**src/rtl/regfile_rename_pkg.sv**
```systemverilog
// regfile_rename_pkg
// Shared constants for the renaming architectural register file of the
// Tomasulo RISC-V core: data width, register index width, rename tag width,
// the "not renamed" tag value and the ROB depth that tags index into.
// No ports (package only).

package regfile_rename_pkg;

    localparam int XLEN     = 32;
    localparam int REGW     = 5;
    localparam int NREG     = 32;
    localparam int TAGW     = 5;
    localparam int ROB_SIZE = 16;

    // Bit 4 set marks a tag that does not name a ROB entry; 16 is the
    // canonical "value is architectural and ready" marker.
    localparam logic [TAGW-1:0] NULL_TAG = 5'd16;

    localparam logic TRUE  = 1'b1;
    localparam logic FALSE = 1'b0;

    function automatic logic tag_is_pending(input logic [TAGW-1:0] t);
        return t != NULL_TAG;
    endfunction

endpackage

```
**src/rtl/regfile_read_port.sv**
```systemverilog
// regfile_read_port
// One decoder operand port. Applies the x0 rule (always 0 / NULL_TAG) and,
// when REGFILE_BYPASS_EN is defined, forwards a same-cycle ROB commit whose
// tag still owns the register.
// Ports:
//   idx           operand register index
//   stored_value  value array entry selected by idx
//   stored_tag    tag array entry selected by idx
//   commit_en     commit bus valid (already qualified by rdy/rst)
//   commit_rd     commit destination register
//   commit_value  commit result
//   commit_tag    ROB index of the committing entry
//   value, tag    operand value and producer tag (NULL_TAG when ready)
// Build option: `define REGFILE_BYPASS_EN enables the commit bypass.

module regfile_read_port
    import regfile_rename_pkg::*;
(
    input  logic [REGW-1:0] idx,
    input  logic [XLEN-1:0] stored_value,
    input  logic [TAGW-1:0] stored_tag,
    input  logic            commit_en,
    input  logic [REGW-1:0] commit_rd,
    input  logic [XLEN-1:0] commit_value,
    input  logic [TAGW-1:0] commit_tag,
    output logic [XLEN-1:0] value,
    output logic [TAGW-1:0] tag
);

`ifdef REGFILE_BYPASS_EN
    // idx==commit_rd together with the x0 check first guarantees commit_rd!=0.
    always_comb begin
        value = stored_value;
        tag   = stored_tag;
        if (idx == '0) begin
            value = '0;
            tag   = NULL_TAG;
        end else if (commit_en && (commit_rd == idx) && (stored_tag == commit_tag)) begin
            value = commit_value;
            tag   = NULL_TAG;
        end
    end
`else
    logic unused_commit_bus;
    assign unused_commit_bus = ^{commit_en, commit_rd, commit_value, commit_tag};

    always_comb begin
        value = stored_value;
        tag   = stored_tag;
        if (idx == '0) begin
            value = '0;
            tag   = NULL_TAG;
        end
    end
`endif

endmodule

```
**src/rtl/regfile_rename.sv**
```systemverilog
// regfile_rename
// Architectural register file with per-register rename tags, fed by the ROB
// commit stream and read/renamed by the decoder. A commit clears the tag only
// while its ROB entry is still the newest producer; a flush discards all tags.
// Ports:
//   clk, rst          clock, asynchronous active-high reset
//   rdy               global enable; all state holds when low
//   flush             mispredict: all tags return to NULL_TAG
//   commit_*          ROB commit bus (enable, rd, value, tag)
//   rename_*          decoder rename request (enable, rd, new tag)
//   rs1_idx, rs2_idx  operand indices
//   rs1_*/rs2_*       operand value and producer tag
//   renamed_cnt       registered count of registers with a pending tag
// Build option: `define REGFILE_BYPASS_EN forwards same-cycle commits to reads.

module regfile_rename
    import regfile_rename_pkg::*;
(
    input  logic            clk,
    input  logic            rst,
    input  logic            rdy,
    input  logic            flush,
    input  logic            commit_en,
    input  logic [REGW-1:0] commit_rd,
    input  logic [XLEN-1:0] commit_value,
    input  logic [TAGW-1:0] commit_tag,
    input  logic            rename_en,
    input  logic [REGW-1:0] rename_rd,
    input  logic [TAGW-1:0] rename_tag,
    input  logic [REGW-1:0] rs1_idx,
    input  logic [REGW-1:0] rs2_idx,
    output logic [XLEN-1:0] rs1_value,
    output logic [TAGW-1:0] rs1_tag,
    output logic [XLEN-1:0] rs2_value,
    output logic [TAGW-1:0] rs2_tag,
    output logic [5:0]      renamed_cnt
);

    logic [XLEN-1:0] reg_value [NREG];
    logic [TAGW-1:0] reg_tag   [NREG];
    logic [TAGW-1:0] tag_next  [NREG];
    logic [5:0]      cnt_next;
    logic            commit_live;
    logic            rename_live;

    assign commit_live = commit_en && (commit_rd != '0);
    assign rename_live = rename_en && (rename_rd != '0);

    // Tag update priority: matching commit clears, rename overrides it,
    // flush overrides everything.
    always_comb begin
        for (int i = 0; i < NREG; i++) begin
            tag_next[i] = reg_tag[i];
        end
        if (commit_live && (reg_tag[commit_rd] == commit_tag)) begin
            tag_next[commit_rd] = NULL_TAG;
        end
        if (rename_live) begin
            tag_next[rename_rd] = rename_tag;
        end
        if (flush) begin
            for (int i = 0; i < NREG; i++) begin
                tag_next[i] = NULL_TAG;
            end
        end
        cnt_next = '0;
        for (int i = 0; i < NREG; i++) begin
            if (tag_is_pending(tag_next[i])) begin
                cnt_next = cnt_next + 6'd1;
            end
        end
    end

    always_ff @(posedge clk or posedge rst) begin
        if (rst) begin
            for (int i = 0; i < NREG; i++) begin
                reg_value[i] <= '0;
                reg_tag[i]   <= NULL_TAG;
            end
            renamed_cnt <= '0;
        end else if (rdy) begin
            for (int i = 0; i < NREG; i++) begin
                reg_tag[i] <= tag_next[i];
            end
            // The value is written even when flush or a rename takes the tag.
            if (commit_live) begin
                reg_value[commit_rd] <= commit_value;
            end
            renamed_cnt <= cnt_next;
        end
    end

    // A commit that will not take effect this cycle must not be forwarded.
    logic bypass_en;
    assign bypass_en = commit_en && rdy && !rst;

    regfile_read_port u_rs1 (
        .idx          (rs1_idx),
        .stored_value (reg_value[rs1_idx]),
        .stored_tag   (reg_tag[rs1_idx]),
        .commit_en    (bypass_en),
        .commit_rd    (commit_rd),
        .commit_value (commit_value),
        .commit_tag   (commit_tag),
        .value        (rs1_value),
        .tag          (rs1_tag)
    );

    regfile_read_port u_rs2 (
        .idx          (rs2_idx),
        .stored_value (reg_value[rs2_idx]),
        .stored_tag   (reg_tag[rs2_idx]),
        .commit_en    (bypass_en),
        .commit_rd    (commit_rd),
        .commit_value (commit_value),
        .commit_tag   (commit_tag),
        .value        (rs2_value),
        .tag          (rs2_tag)
    );

endmodule
```
**config.mk**
```make
export PLATFORM = asap7
export DESIGN_NAME = regfile_rename
export DESIGN_NICKNAME = d
export VERILOG_FILES = /design/src/rtl/regfile_rename_pkg.sv /design/src/rtl/regfile_read_port.sv /design/src/rtl/regfile_rename.sv
export SDC_FILE = /design/constraint.sdc
export NUM_CORES = 2
export LEC_CHECK = 0
export BUFFER_PORTS_ARGS = -buffer_cell BUFx2_ASAP7_75t_R
export CORE_MARGIN = 1.5
export CORE_UTILIZATION = 63
export CORNER = WC
export DETAILED_ROUTE_END_ITERATION = 10
export PLACE_DENSITY = 0.89
export SETUP_SLACK_MARGIN = 50.0
export SYNTH_ARGS = -nofsm -noshare
export SYNTH_HDL_FRONTEND = slang
export SYNTH_SLANG_ARGS = --single-unit
```
**constraint.sdc**
```tcl
# times in ps, capacitances in fF
create_clock -name clk -period 11570 [get_ports clk]
set_clock_uncertainty 20 [all_clocks]
set_input_delay 1735.5 -clock clk [delete_from_list [all_inputs] [get_ports clk]]
set_output_delay 1735.5 -clock clk [all_outputs]
set_load 2 [all_outputs]
```
**asap7_excerpts/config.mk**
```make
# From asap7/config.mk (excerpt)
# The design's config.mk overrides what is set with ?=.
export DONT_USE_CELLS          = *x1p*_ASAP7* *xp*_ASAP7*
export DONT_USE_CELLS          += SDF* ICG*
export IO_PLACER_H             ?= M4
export IO_PLACER_V             ?= M5
export PLACE_DENSITY ?= 0.60
export MIN_ROUTING_LAYER       ?= M2
export MIN_CLK_ROUTING_LAYER   ?= M4
export MAX_ROUTING_LAYER       ?= M7
```
**asap7_excerpts/tech.lef**
```lef
# From asap7/lef/asap7_tech_1x_201209.lef (excerpt)
LAYER M2
  TYPE ROUTING ;
  DIRECTION HORIZONTAL ;
  WIDTH 0.018 ;
  PITCH 0.045 0.036 ;
END M2
LAYER M3
  TYPE ROUTING ;
  DIRECTION VERTICAL ;
  PITCH 0.036 ;
  WIDTH 0.018 ;
END M3
LAYER M4
  TYPE ROUTING ;
  DIRECTION HORIZONTAL ;
  PITCH 0.048 ;
  WIDTH 0.024 ;
END M4
LAYER M5
  TYPE ROUTING ;
  DIRECTION VERTICAL ;
  PITCH 0.048 ;
  WIDTH 0.024 ;
END M5
LAYER M6
  TYPE ROUTING ;
  DIRECTION HORIZONTAL ;
  PITCH 0.064 ;
  WIDTH 0.032 ;
END M6
LAYER M7
  TYPE ROUTING ;
  DIRECTION VERTICAL ;
  PITCH 0.064 ;
  WIDTH 0.032 ;
  TYPE ROUTING ;
  DIRECTION VERTICAL ;
END M7
# From asap7/lef/asap7sc7p5t_28_R_1x_220121a.lef (excerpt)
SITE asap7sc7p5t
  CLASS CORE ;
  SIZE 0.054 BY 0.270 ;
END asap7sc7p5t
```
**asap7_excerpts/setRC.tcl**
```tcl
# From asap7/setRC.tcl (excerpt)
# kohm/um and fF/um, for estimates until the routed wires are extracted.
set_layer_rc -layer M2 -resistance 4.62311E-02 -capacitance 1.84542E-01
set_layer_rc -layer M3 -resistance 3.63251E-02 -capacitance 1.53955E-01
set_layer_rc -layer M4 -resistance 2.03083E-02 -capacitance 1.89434E-01
set_layer_rc -layer M5 -resistance 1.93005E-02 -capacitance 1.71593E-01
set_layer_rc -layer M6 -resistance 1.18619E-02 -capacitance 1.76146E-01
set_layer_rc -layer M7 -resistance 1.25311E-02 -capacitance 1.47030E-01
set_wire_rc -signal -resistance 3.23151E-02 -capacitance 1.73323E-01
set_wire_rc -clock -resistance 5.13971E-02 -capacitance 1.44549E-01
```
**asap7_excerpts/cells.lib**
```liberty
/* Parts of the Liberty data used for synthesis and timing (excerpt, values as in the source). It
   holds, for a selection of cell families, the type with the most instances after synthesis. It
   also covers part of the worst setup path after layout. Delay tables are given for some arcs of
   that path, cut to the rows and columns near its slews and loads. Units and nominal conditions,
   the same in each file, are given once. Everything else is left out. */
/* asap7/lib/NLDM/asap7sc7p5t_AO_RVT_SS_nldm_211120.lib.gz */
library (asap7sc7p5t_AO_RVT_SS_nldm_211120) {
  delay_model : table_lookup;
  capacitive_load_unit (1,ff);
  leakage_power_unit : "1pW";
  time_unit : "1ps";
  voltage_unit : "1V";
  input_threshold_pct_fall : 50;
  input_threshold_pct_rise : 50;
  nom_temperature : 100;
  nom_voltage : 0.63;
  output_threshold_pct_fall : 50;
  output_threshold_pct_rise : 50;
  slew_lower_threshold_pct_fall : 10;
  slew_lower_threshold_pct_rise : 10;
  slew_upper_threshold_pct_fall : 90;
  slew_upper_threshold_pct_rise : 90;
  operating_conditions (PVT_0P63V_100C) {
    process : 1;
    temperature : 100;
    voltage : 0.63;
  }
  lu_table_template (delay_template_7x7_x1) {
    variable_1 : input_net_transition;
    variable_2 : total_output_net_capacitance;
  }
  cell (AO21x1_ASAP7_75t_R) {
    area : 0.08748;
    pin (Y) {
      direction : output;
      function : "(A1 * A2) + (B)";
      timing () {
        related_pin : "A1";
        timing_sense : positive_unate;
        timing_type : combinational;
        cell_rise (delay_template_7x7_x1) {
          index_1 ("20, 40, 80");
          index_2 ("0.72, 1.44, 2.88");
          values ( \
            "28.2136, 33.4025, 43.0214", \
            "32.5675, 37.8214, 47.4855", \
            "39.0299, 44.3527, 54.1674" \
          );
        }
      }
    }
    pin (A1) {
      direction : input;
      capacitance : 0.514506;
    }
    pin (A2) {
      direction : input;
      capacitance : 0.528252;
    }
    pin (B) {
      direction : input;
      capacitance : 0.529141;
    }
  }
}
/* asap7/lib/NLDM/asap7sc7p5t_INVBUF_RVT_SS_nldm_220122.lib.gz */
library (asap7sc7p5t_INVBUF_RVT_SS_nldm_211120) {
  lu_table_template (delay_template_7x7_x1) {
    variable_1 : input_net_transition;
    variable_2 : total_output_net_capacitance;
  }
  cell (BUFx6f_ASAP7_75t_R) {
    area : 0.1458;
    pin (Y) {
      direction : output;
      function : "A";
      timing () {
        related_pin : "A";
        timing_sense : positive_unate;
        timing_type : combinational;
        cell_rise (delay_template_7x7_x1) {
          index_1 ("5, 10");
          index_2 ("92.16, 184.32");
          values ( \
            "118.332, 217.476", \
            "120.283, 219.439" \
          );
        }
      }
    }
    pin (A) {
      direction : input;
      capacitance : 1.11924;
    }
  }
  cell (INVx1_ASAP7_75t_R) {
    area : 0.04374;
    pin (Y) {
      direction : output;
      function : "!A";
      timing () {
        related_pin : "A";
        timing_sense : negative_unate;
        timing_type : combinational;
        cell_rise (delay_template_7x7_x1) {
          index_1 ("10, 20, 40, 80, 160");
          index_2 ("0.72, 1.44, 2.88, 5.76");
          values ( \
            "11.7055, 16.4251, 25.6911, 44.1006", \
            "15.21, 20.0288, 29.3156, 47.7034", \
            "20.1677, 26.8262, 36.9058, 55.3468", \
            "26.7299, 36.0015, 49.924, 70.5385", \
            "35.0102, 47.861, 67.3146, 96.2208" \
          );
        }
      }
    }
    pin (A) {
      direction : input;
      capacitance : 0.578766;
    }
  }
}
/* asap7/lib/NLDM/asap7sc7p5t_OA_RVT_SS_nldm_211120.lib.gz */
library (asap7sc7p5t_OA_RVT_SS_nldm_211120) {
  cell (OA21x2_ASAP7_75t_R) {
    area : 0.10206;
    leakage_power () {
      value : 2495.68;
    }
    pin (Y) {
      direction : output;
      function : "(A1 * B) + (A2 * B)";
    }
    pin (A1) {
      direction : input;
      capacitance : 0.513005;
    }
    pin (A2) {
      direction : input;
      capacitance : 0.542924;
    }
    pin (B) {
      direction : input;
      capacitance : 0.531608;
    }
  }
}
/* asap7/lib/NLDM/asap7sc7p5t_SEQ_RVT_SS_nldm_220123.lib */
library (asap7sc7p5t_SEQ_RVT_SS_nldm_220123) {
  cell (DFFASRHQNx1_ASAP7_75t_R) {
    area : 0.37908;
    leakage_power () {
      value : 4004.39;
    }
    pin (QN) {
      direction : output;
      function : "IQN";
    }
    pin (CLK) {
      direction : input;
      capacitance : 0.433982;
    }
    pin (D) {
      direction : input;
      capacitance : 0.527811;
    }
    pin (RESETN) {
      direction : input;
      capacitance : 0.704025;
    }
    pin (SETN) {
      direction : input;
      capacitance : 1.02641;
    }
    ff (IQN,IQNN) {
      clear : "!SETN";
      clocked_on : "CLK";
      next_state : "!D";
      preset : "!RESETN";
    }
  }
}
/* asap7/lib/NLDM/asap7sc7p5t_SIMPLE_RVT_SS_nldm_211120.lib.gz */
library (asap7sc7p5t_SIMPLE_RVT_SS_nldm_211120) {
  lu_table_template (delay_template_7x7_x1) {
    variable_1 : input_net_transition;
    variable_2 : total_output_net_capacitance;
  }
  cell (AND4x1_ASAP7_75t_R) {
    area : 0.10206;
    pin (Y) {
      direction : output;
      function : "(A * B * C * D)";
      timing () {
        related_pin : "C";
        timing_sense : positive_unate;
        timing_type : combinational;
        cell_rise (delay_template_7x7_x1) {
          index_1 ("20, 40");
          index_2 ("1.44, 2.88");
          values ( \
            "52.4657, 63.4462", \
            "56.3401, 67.2773" \
          );
        }
      }
    }
    pin (A) {
      direction : input;
      capacitance : 0.553061;
    }
    pin (B) {
      direction : input;
      capacitance : 0.510941;
    }
    pin (C) {
      direction : input;
      capacitance : 0.507309;
    }
    pin (D) {
      direction : input;
      capacitance : 0.526481;
    }
  }
  cell (NAND2x1_ASAP7_75t_R) {
    area : 0.08748;
    leakage_power () {
      value : 1019.9;
    }
    pin (Y) {
      direction : output;
      function : "(!A) + (!B)";
    }
    pin (A) {
      direction : input;
      capacitance : 0.924899;
    }
    pin (B) {
      direction : input;
      capacitance : 0.924444;
    }
  }
  cell (NOR2x1_ASAP7_75t_R) {
    area : 0.08748;
    pin (Y) {
      direction : output;
      function : "(!A * !B)";
      timing () {
        related_pin : "B";
        timing_sense : negative_unate;
        timing_type : combinational;
        cell_fall (delay_template_7x7_x1) {
          index_1 ("20, 40, 80, 160, 320");
          index_2 ("0.72, 1.44, 2.88, 5.76");
          values ( \
            "15.4593, 19.281, 26.4083, 40.5106", \
            "20.5977, 25.8017, 33.9297, 48.0459", \
            "27.8939, 35.2207, 46.3748, 63.4005", \
            "38.4387, 48.4326, 64.1508, 87.6635", \
            "53.7454, 67.3051, 89.0294, 120.683" \
          );
        }
      }
    }
    pin (A) {
      direction : input;
      capacitance : 0.940205;
    }
    pin (B) {
      direction : input;
      capacitance : 0.955654;
    }
  }
}
```
== Yosys cells after proc, flatten, opt, wreduce, memory -nomap -nowiden ==
Cells that the tools add are included.
Word-level totals
  logic and storage cells: 214
  register bits after elaboration: 1190
  input bits: 68
  output and inout port bits: 80
Operators by class
  bitwise logic cells: 7
  muxes and demuxes: 62
  eq/ne operators: 33
  order comparisons: 6
  reductions and logical operators: 10
  add/sub/neg operators: 31
Operators with widths (count)
  $bwmux W1024: 1
  $mux W160: 3
  $bmux W32 S5: 2
  $mux W32: 7
  $add A6 B1 Y6 const B: 31
  $mux W6: 31
  $bwmux W160: 1
  $demux W32 S5: 1
  $ne A5 B5 Y1 const B: 32
  $and A128 B128 Y128: 1
  $not A128 Y128: 1
  $bmux W5 S5: 3
  $demux W5 S5: 2
  $mux W5: 10
  $or A32 B32 Y32: 1
  $ge A6 B6 Y1 const B: 4
  $not A5 Y6: 4
  $lt A6 B1 Y1 const B: 2
  $logic_not A5 Y1: 2
  $reduce_bool A5 Y1: 2
  $eq A5 B5 Y1: 1
  $logic_and A1 B1 Y1: 5
  $reduce_and A2 Y1: 1
  $mux W1: 1

== Depth between registers and ports, before layout ==
  word-level depth: 75
  mapped depth: 56
  mapped depth without buffers: 50

== By module ==
Synthesis repeated with hierarchy kept, for this count alone.
Unflattened totals
  cell total of the unflattened synthesis: 9735
  area, all modules: 1223.801 µm²
Modules (own cells, without submodules)
  regfile_rename: area each 1212.458 µm², times used 1, seq. area each 438.975 µm², cells each 9649
  regfile_read_port: area each 5.672 µm², times used 2, seq. area each 0.000 µm², cells each 43

== Worst setup path before layout ==
No wires, ideal clock.
  path type: input port to flip-flop
  from: in commit_rd[1]
  to: reg renamed_cnt[3]
  stages on the path: 55
  buffers on the path: 6
  path slack: 7160.5 ps
  data required time: 11515.0 ps
  arrival time: 4354.5 ps
  library setup time: 35.0 ps
  path through: BUFx6f BUFx12f BUFx12f BUFx3 AO21x1 AOI22x1 AND5x2 AO21x1 AND4x2 BUFx4f AND4x2 AO21x1 INVx1 AOI22x1 NOR2x1 OR4x1 NOR2x1 XNOR2x2 [... 19 more ...] INVx1 XNOR2x1 FAx1 XNOR2x2 INVx1 FAx1 INVx1 FAx1 XNOR2x2 FAx1 INVx1 XNOR2x2 OR2x2 INVx1 AND3x1 NOR2x1 AOI21x1 OA31x2
Between the ends
  longest elaborated chain between the ends: 75
  elaborated cells between the ends (all ways): 115
  classes of those cells: add/sub: 31; order compare: 2; eq/ne: 33; mux: 41; bitwise: 4; reduce/logical: 4
RTL lines
  from (decl): line regfile_rename.sv:24  | input logic [REGW-1:0] commit_rd,
  $not A5 Y6 (not written as such): line regfile_rename.sv:55, regfile_rename.sv:56
  $ge A6 B6 Y1 (not written as such) / $lt A6 B1 Y1 (equally long branches): line regfile_rename.sv:56  | tag_next[commit_rd] = NULL_TAG;
  $logic_and A1 B1 Y1 (not written as such): line regfile_rename.sv:56
  $mux W5 (not written as such): line regfile_rename.sv:56
  $demux W5 S5: line regfile_rename.sv:56
  $not A128 Y128 (no source line)
  $and A128 B128 Y128 (no source line)
  $mux W160 (*): line regfile_rename.sv:55  | if (commit_live && (reg_tag[commit_rd] == commit_tag)) begin
  [... 59 more ...]
  $add A6 B1 Y6: line regfile_rename.sv:69  | cnt_next = cnt_next + 6'd1;
  $mux W6: line regfile_rename.sv:68  | if (tag_is_pending(tag_next[i])) begin
  $add A6 B1 Y6: line regfile_rename.sv:69
  $mux W6: line regfile_rename.sv:68
  $add A6 B1 Y6: line regfile_rename.sv:69
  $mux W6: line regfile_rename.sv:68
  $add A6 B1 Y6: line regfile_rename.sv:69
  $mux W6 (*): line regfile_rename.sv:68
  to (signal assigned): line regfile_rename.sv:89  | renamed_cnt <= cnt_next;
  to (decl): line regfile_rename.sv:36  | output logic [5:0] renamed_cnt
Every way passes the cells marked *; elsewhere a longest branch is shown, timed or not. The select of a mux whose other input is x is not followed.
A chain may end at the register's enable or synchronous reset.

== Worst setup path in the final report ==
Ends and elaborated chain as after synthesis.

== The excerpt's cells in the synthesized netlist ==
Cells by type
  NAND2x1: count 1641, area of all instances 143.555 µm²
  OA21x2: count 1210, area of all instances 123.493 µm²
  DFFASRHQNx1: count 1158, area of all instances 438.975 µm²
  AO21x1: count 938, area of all instances 82.056 µm²
  INVx1: count 739, area of all instances 32.324 µm²
  NOR2x1: count 178, area of all instances 15.571 µm²
  AND4x1: count 39, area of all instances 3.980 µm²
  BUFx6f: count 3, area of all instances 0.437 µm²
  other types (41): count 3453, area of all instances 347.383 µm²
  all cells: count 9359, area of all instances 1187.774 µm²

== Worst setup path after layout, arc by arc ==
Loads are pin plus wire capacitance. Wire resistance can move a delay away from a plain table lookup.
Start of the path
  path type: input port to flip-flop
  input arrival: 1735.5 ps
Arcs
  BUFx6f: pins A to Y, edges rise to rise, wire delay to the input 0.5 ps, input slew 1.5 ps, output load 93.87 fF, arc delay 69.8 ps, output arrival 1805.7 ps
  BUFx2: pins A to Y, edges rise to rise, wire delay to the input 75.5 ps, input slew 340.3 ps, output load 33.83 fF, arc delay 181.4 ps, output arrival 2062.6 ps
  NOR2x1: pins B to Y, edges rise to fall, wire delay to the input 15.2 ps, input slew 271.5 ps, output load 0.88 fF, arc delay 51.8 ps, output arrival 2129.6 ps
  AO21x1: pins B to Y, edges fall to fall, wire delay to the input 0.1 ps, input slew 56.1 ps, output load 1.58 fF, arc delay 47.8 ps, output arrival 2177.5 ps
  AOI22x1: pins A2 to Y, edges fall to rise, wire delay to the input 0.2 ps, input slew 28.4 ps, output load 0.72 fF, arc delay 23.3 ps, output arrival 2201.1 ps
  AND4x1: pins C to Y, edges rise to rise, wire delay to the input 0.1 ps, input slew 36.7 ps, output load 1.91 fF, arc delay 59.2 ps, output arrival 2260.4 ps
  AO21x1: pins A1 to Y, edges rise to rise, wire delay to the input 0.2 ps, input slew 39.8 ps, output load 0.66 fF, arc delay 32.1 ps, output arrival 2292.6 ps
  AND4x2: pins C to Y, edges rise to rise, wire delay to the input 0.1 ps, input slew 17.3 ps, output load 9.39 fF, arc delay 86.0 ps, output arrival 2378.7 ps
  AND4x2: pins C to Y, edges rise to rise, wire delay to the input 1.2 ps, input slew 85.2 ps, output load 7.32 fF, arc delay 91.7 ps, output arrival 2471.6 ps
  AO21x1: pins A2 to Y, edges rise to rise, wire delay to the input 1.1 ps, input slew 70.0 ps, output load 2.12 fF, arc delay 50.3 ps, output arrival 2522.9 ps
  INVx1: pins A to Y, edges rise to fall, wire delay to the input 0.1 ps, input slew 38.7 ps, output load 3.20 fF, arc delay 32.9 ps, output arrival 2555.9 ps
  AOI22x1: pins B1 to Y, edges fall to rise, wire delay to the input 0.1 ps, input slew 40.0 ps, output load 1.25 fF, arc delay 30.5 ps, output arrival 2586.5 ps
  [... 33 more ...]
  INVx1: pins A to Y, edges fall to rise, wire delay to the input 0.0 ps, input slew 46.8 ps, output load 3.57 fF, arc delay 43.5 ps, output arrival 4368.1 ps
  FAx1: pins B to SN, edges rise to rise, wire delay to the input 0.2 ps, input slew 61.2 ps, output load 1.58 fF, arc delay 91.7 ps, output arrival 4459.9 ps
  XNOR2x2: pins A to Y, edges rise to fall, wire delay to the input 0.1 ps, input slew 95.6 ps, output load 3.59 fF, arc delay 81.1 ps, output arrival 4541.2 ps
  FAx1: pins B to SN, edges fall to fall, wire delay to the input 0.5 ps, input slew 31.4 ps, output load 1.52 fF, arc delay 88.9 ps, output arrival 4630.6 ps
  INVx1: pins A to Y, edges fall to rise, wire delay to the input 0.1 ps, input slew 79.1 ps, output load 3.36 fF, arc delay 53.0 ps, output arrival 4683.7 ps
  XNOR2x2: pins A to Y, edges rise to fall, wire delay to the input 0.2 ps, input slew 66.3 ps, output load 0.62 fF, arc delay 64.8 ps, output arrival 4748.6 ps
  OR2x2: pins B to Y, edges fall to fall, wire delay to the input 0.1 ps, input slew 15.3 ps, output load 1.16 fF, arc delay 36.4 ps, output arrival 4785.1 ps
  INVx1: pins A to Y, edges fall to rise, wire delay to the input 0.0 ps, input slew 16.2 ps, output load 0.57 fF, arc delay 12.8 ps, output arrival 4798.0 ps
  AND3x1: pins C to Y, edges rise to rise, wire delay to the input 0.0 ps, input slew 13.7 ps, output load 3.03 fF, arc delay 53.1 ps, output arrival 4851.1 ps
  NOR2x1: pins B to Y, edges rise to fall, wire delay to the input 0.4 ps, input slew 53.0 ps, output load 1.75 fF, arc delay 30.8 ps, output arrival 4882.3 ps
  AOI21x1: pins B to Y, edges fall to rise, wire delay to the input 0.1 ps, input slew 34.7 ps, output load 1.12 fF, arc delay 26.3 ps, output arrival 4908.7 ps
  OA31x2: pins A3 to Y, edges rise to rise, wire delay to the input 0.1 ps, input slew 31.5 ps, output load 0.71 fF, arc delay 41.4 ps, output arrival 4950.1 ps
At the end point
  arrival time: 4950.2 ps
  data required time: 11650.1 ps
  path slack: 6699.9 ps

==> reports/metrics.yaml <==
yosys:
  async_flop_share: 1.00
  synthTopCellsByArea: "DFFASRHQNx1, NAND2x1, OA211x2"
  yosysSeqAreaShare: 0.370
  postSynthCellCount: 9359
  syn_area_per_cell_um2: 0.127
  synth_area_um2: 1190
  synth-main-ff-cell: "DFFASRHQNx1"
  yosysTopAreaCell: "DFFASRHQNx1"
  synth_top_area_share: 0.370
  synth_seq_cells: 1158
  ys_types: 49
  yosys_warnings: 1
final_layout:
  stdcell_count: 10400
  n_antenna_cell: 0
  nNetsFinal: 10000
  drive_gt1_frac: 0.309
  areaGrowthSynthToFinish_pct: 4.97
worst_setup_path:
  crit_path_start_kind: "input port"
  slowest_stage: "BUFx2"
  critical_path_class: "in -> reg"
  critPathBufInv: 13
  critPathTopFamily: "adder cells"
  cp_common_cell: "INVx1"
  critPathMaxStageDelay_ps: 181
  required_ps: 11650
  cp-end-kind: "flip-flop"
  cp_data_arrival_time_ps: 4950
  cp_max_fo: 105
drt:
  drt_wl_total_um: 37100
  route.detailed.drc: 0
  dr.pass1.iters: 6
  drtIter0Drc: 4144
  route.m4.wl_um: 8770
  antenna_left: 0
  via_per_inst: 9.64
  m3WireLength_um: 17600
  wl_m2_um: 8380
  vias: 100000
  wl_per_cell_um: 3.56
power_and_ir_drop:
  power_leakage_nw: 12200
  clkPwrFrac: 0.273
  p_total_mw: 0.334
  ir_drop_mv: 0.585
  p_int_mw: 0.215
  p_sw_mw: 0.107
  p_per_area_nw_per_um2: 268
  power_frac_comb: 0.397
  seq_power_share: 0.330
  swShare: 0.321
timing:
  fmax_mhz: 205
  rsz0062_at_grt: "no"
  fin_hold_ws_ps: 67.9
  slew_headroom: -0.127
  drv_slew: 111
  min_period_over_period: 0.421
  hold_viol_final: 0
  max_slew.worst_pin.slew_ps: 361
  finalSetupViolCount: 0
  fin_tns_setup_ps: 0
  period_minus_slack_ps: 4870
grt:
  grt_max_degree: 106
  grt_use_total: 0.197
  overflow: 0
  grt_pass1_vias: 85200
  grt_pass1_wl_um: 52700
cts:
  clock_sinks: 1158
  postCtsSetupRepairBufs: 0
  cts-htree-levels: 3
  cts_tree: "built"
  clkLatencyLatePin_ps: 139
  root_buffer: "BUFx16f"
  cts_hold_buf: 0
  clock_path_buffers: 3
  ctsResizeCount: 0
  clk_pin_slew_ps: 20
  numCtsBuffers: 70
floorplan:
  io_pins: 148
  core_um2: 1870
  die-width_um: 46.4
  row_count: 160
  initial_utilization: 0.634
  die-area_um2: 2150
  dieHeight_um: 46.4
placement:
  io_buffers: 147
  hpwl_um: 22200
  finalWeightedCongestion: 0.684
  place_inst: 10300
outcome:
  outcome: "finished, violations left"
  violations: "slew limit"
flow_run:
  maxCapViolCount: 0
min_path:
  hp-class: "reg -> reg"
[layer usage]
layer  GRT usage  part of all wire
M5        0.0626             0.057
M4        0.0933              0.24
M3         0.396              0.47
M7       0.00133           0.00084
M6       0.00155            0.0052
M2         0.417              0.23
[cells by family (layout without fill, tap and decap cells)]
family / after synthesis / count (layout) / share of synthesized area
fa+ha+maj: 20 / 20 / 0.00307
xor+xnor: 41 / 41 / 0.00563
simple gates: 2803 / 2803 / 0.209
buf+inv: 1706 / 1201 / 0.0879
other cells: 1 / 1158 / 0.0000368
compound gates: 3630 / 3630 / 0.324
flops: 1158 / 1158 / 0.370
[final timing paths]
path	from	end	slack (ps)	cells after the start
worst max-delay path	commit_rd[1]	renamed_cnt[3]	6700	52
worst min-delay path	reg_tag[16]	reg_tag[16]	68	1
worst min register to register	reg_tag[16]	reg_tag[16]	68	1
min in group asynchronous	rst	reg_value[651]	1614	2
max in group asynchronous	rst	reg_value[467]	9226	6
worst max register to register	reg_tag[71]	renamed_cnt[3]	8501	50
[synth_stat cells, types with 7 or more instances]
library cell  count
AND4x1           39
OR2x2            70
INVx1           739
AOI21x1          36
OA33x2            9
NAND3x1           8
AO21x1          938
BUFx2           940
NAND2x1        1641
OR3x1           532
AOI211x1         11
AND3x1          165
AO32x1           64
BUFx3            12
AND2x2           99
XNOR2x2          23
AND5x1           13
DFFASRHQNx1    1158
OR4x1            39
AOI22x1          34
XNOR2x1           7
OA22x2           81
AO221x1          30
OA21x2         1210
NOR2x1          178
OAI22x1          18
OA211x2        1091
XOR2x2           10
FAx1             14
OAI21x1          92
[worst register-to-register path: cells and delay by family (launching register included)]
family,cells,stage delay (ps)
xor gates and xnor gates,8,534
buffers and inverters,11,401
AOI/OAI and AO/OA,9,445
and+or+nand+nor,12,583
DFF,1,129
adders and majority gates,10,928
[final cells by class]
| type | count | area (um^2) |
|---|---|---|
| Clock buffer | 100 | 35.3 |
| Clock inverter | 25 | 3.12 |
| Fill cell | 8765 | 626 |
| Inverter | 741 | 33.0 |
| Multi-Input combinational cell | 6494 | 644 |
| Sequential cell | 1158 | 439 |
| Tap cell | 401 | 11.7 |
| Tie cell | 1158 | 50.7 |
| Timing Repair Buffer | 335 | 29.6 |
[power groups by stage]
stage | clock, mW | combinational, mW | sequential (mW)
floorplan | 0 | 0.118 | 0.117
global placement | 0 | 0.127 | 0.111
detailed placement | 0 | 0.130 | 0.112
CTS | 0.0901 | 0.130 | 0.110
global route | 0.0930 | 0.137 | 0.111
finish | 0.0912 | 0.133 | 0.110
[registers in the layout (all words and copies together), names as in the netlist]
signal and flops:
reg_value 992, renamed_cnt 6, reg_tag 160
[cells in the final DEF (no fill, tap or decap), types with 10 or more instances in the layout]
cell type and count:
AND5x1 13, AOI211x1 11, OR3x1 532, OR4x1 39, XNOR2x2 23, NOR2x1 178
NAND2x1 1641, TIEHIx1 1158, INVx4 16, OR2x2 70, OA21x2 1210, BUFx10 12
AO32x1 64, BUFx2 207, BUFx24 64, AOI22x1 34, OAI21x1 92, BUFx5 76
DFFASRHQNx1 1158, OA22x2 81, INVx1 727, AO21x1 938, FAx1 14, BUFx3 41
AND3x1 165, BUFx6f 10, BUFx8 14, AOI21x1 36, XOR2x2 10, OAI22x1 18
INVx3 11, OA211x2 1091, AND2x2 99, AND4x1 39, AO221x1 30
[through the flow]
stage	cell area, um^2	worst slack [ps]	utilization
floorplan	1240	2731	-
global placement	1210	6703	0.645
detailed placement	1210	6653	0.645
CTS	1250	6794	0.666
global route	1250	6605	0.666
finish	1250	6700	0.666
No activity file was read; power rests on OpenSTA's default activity.
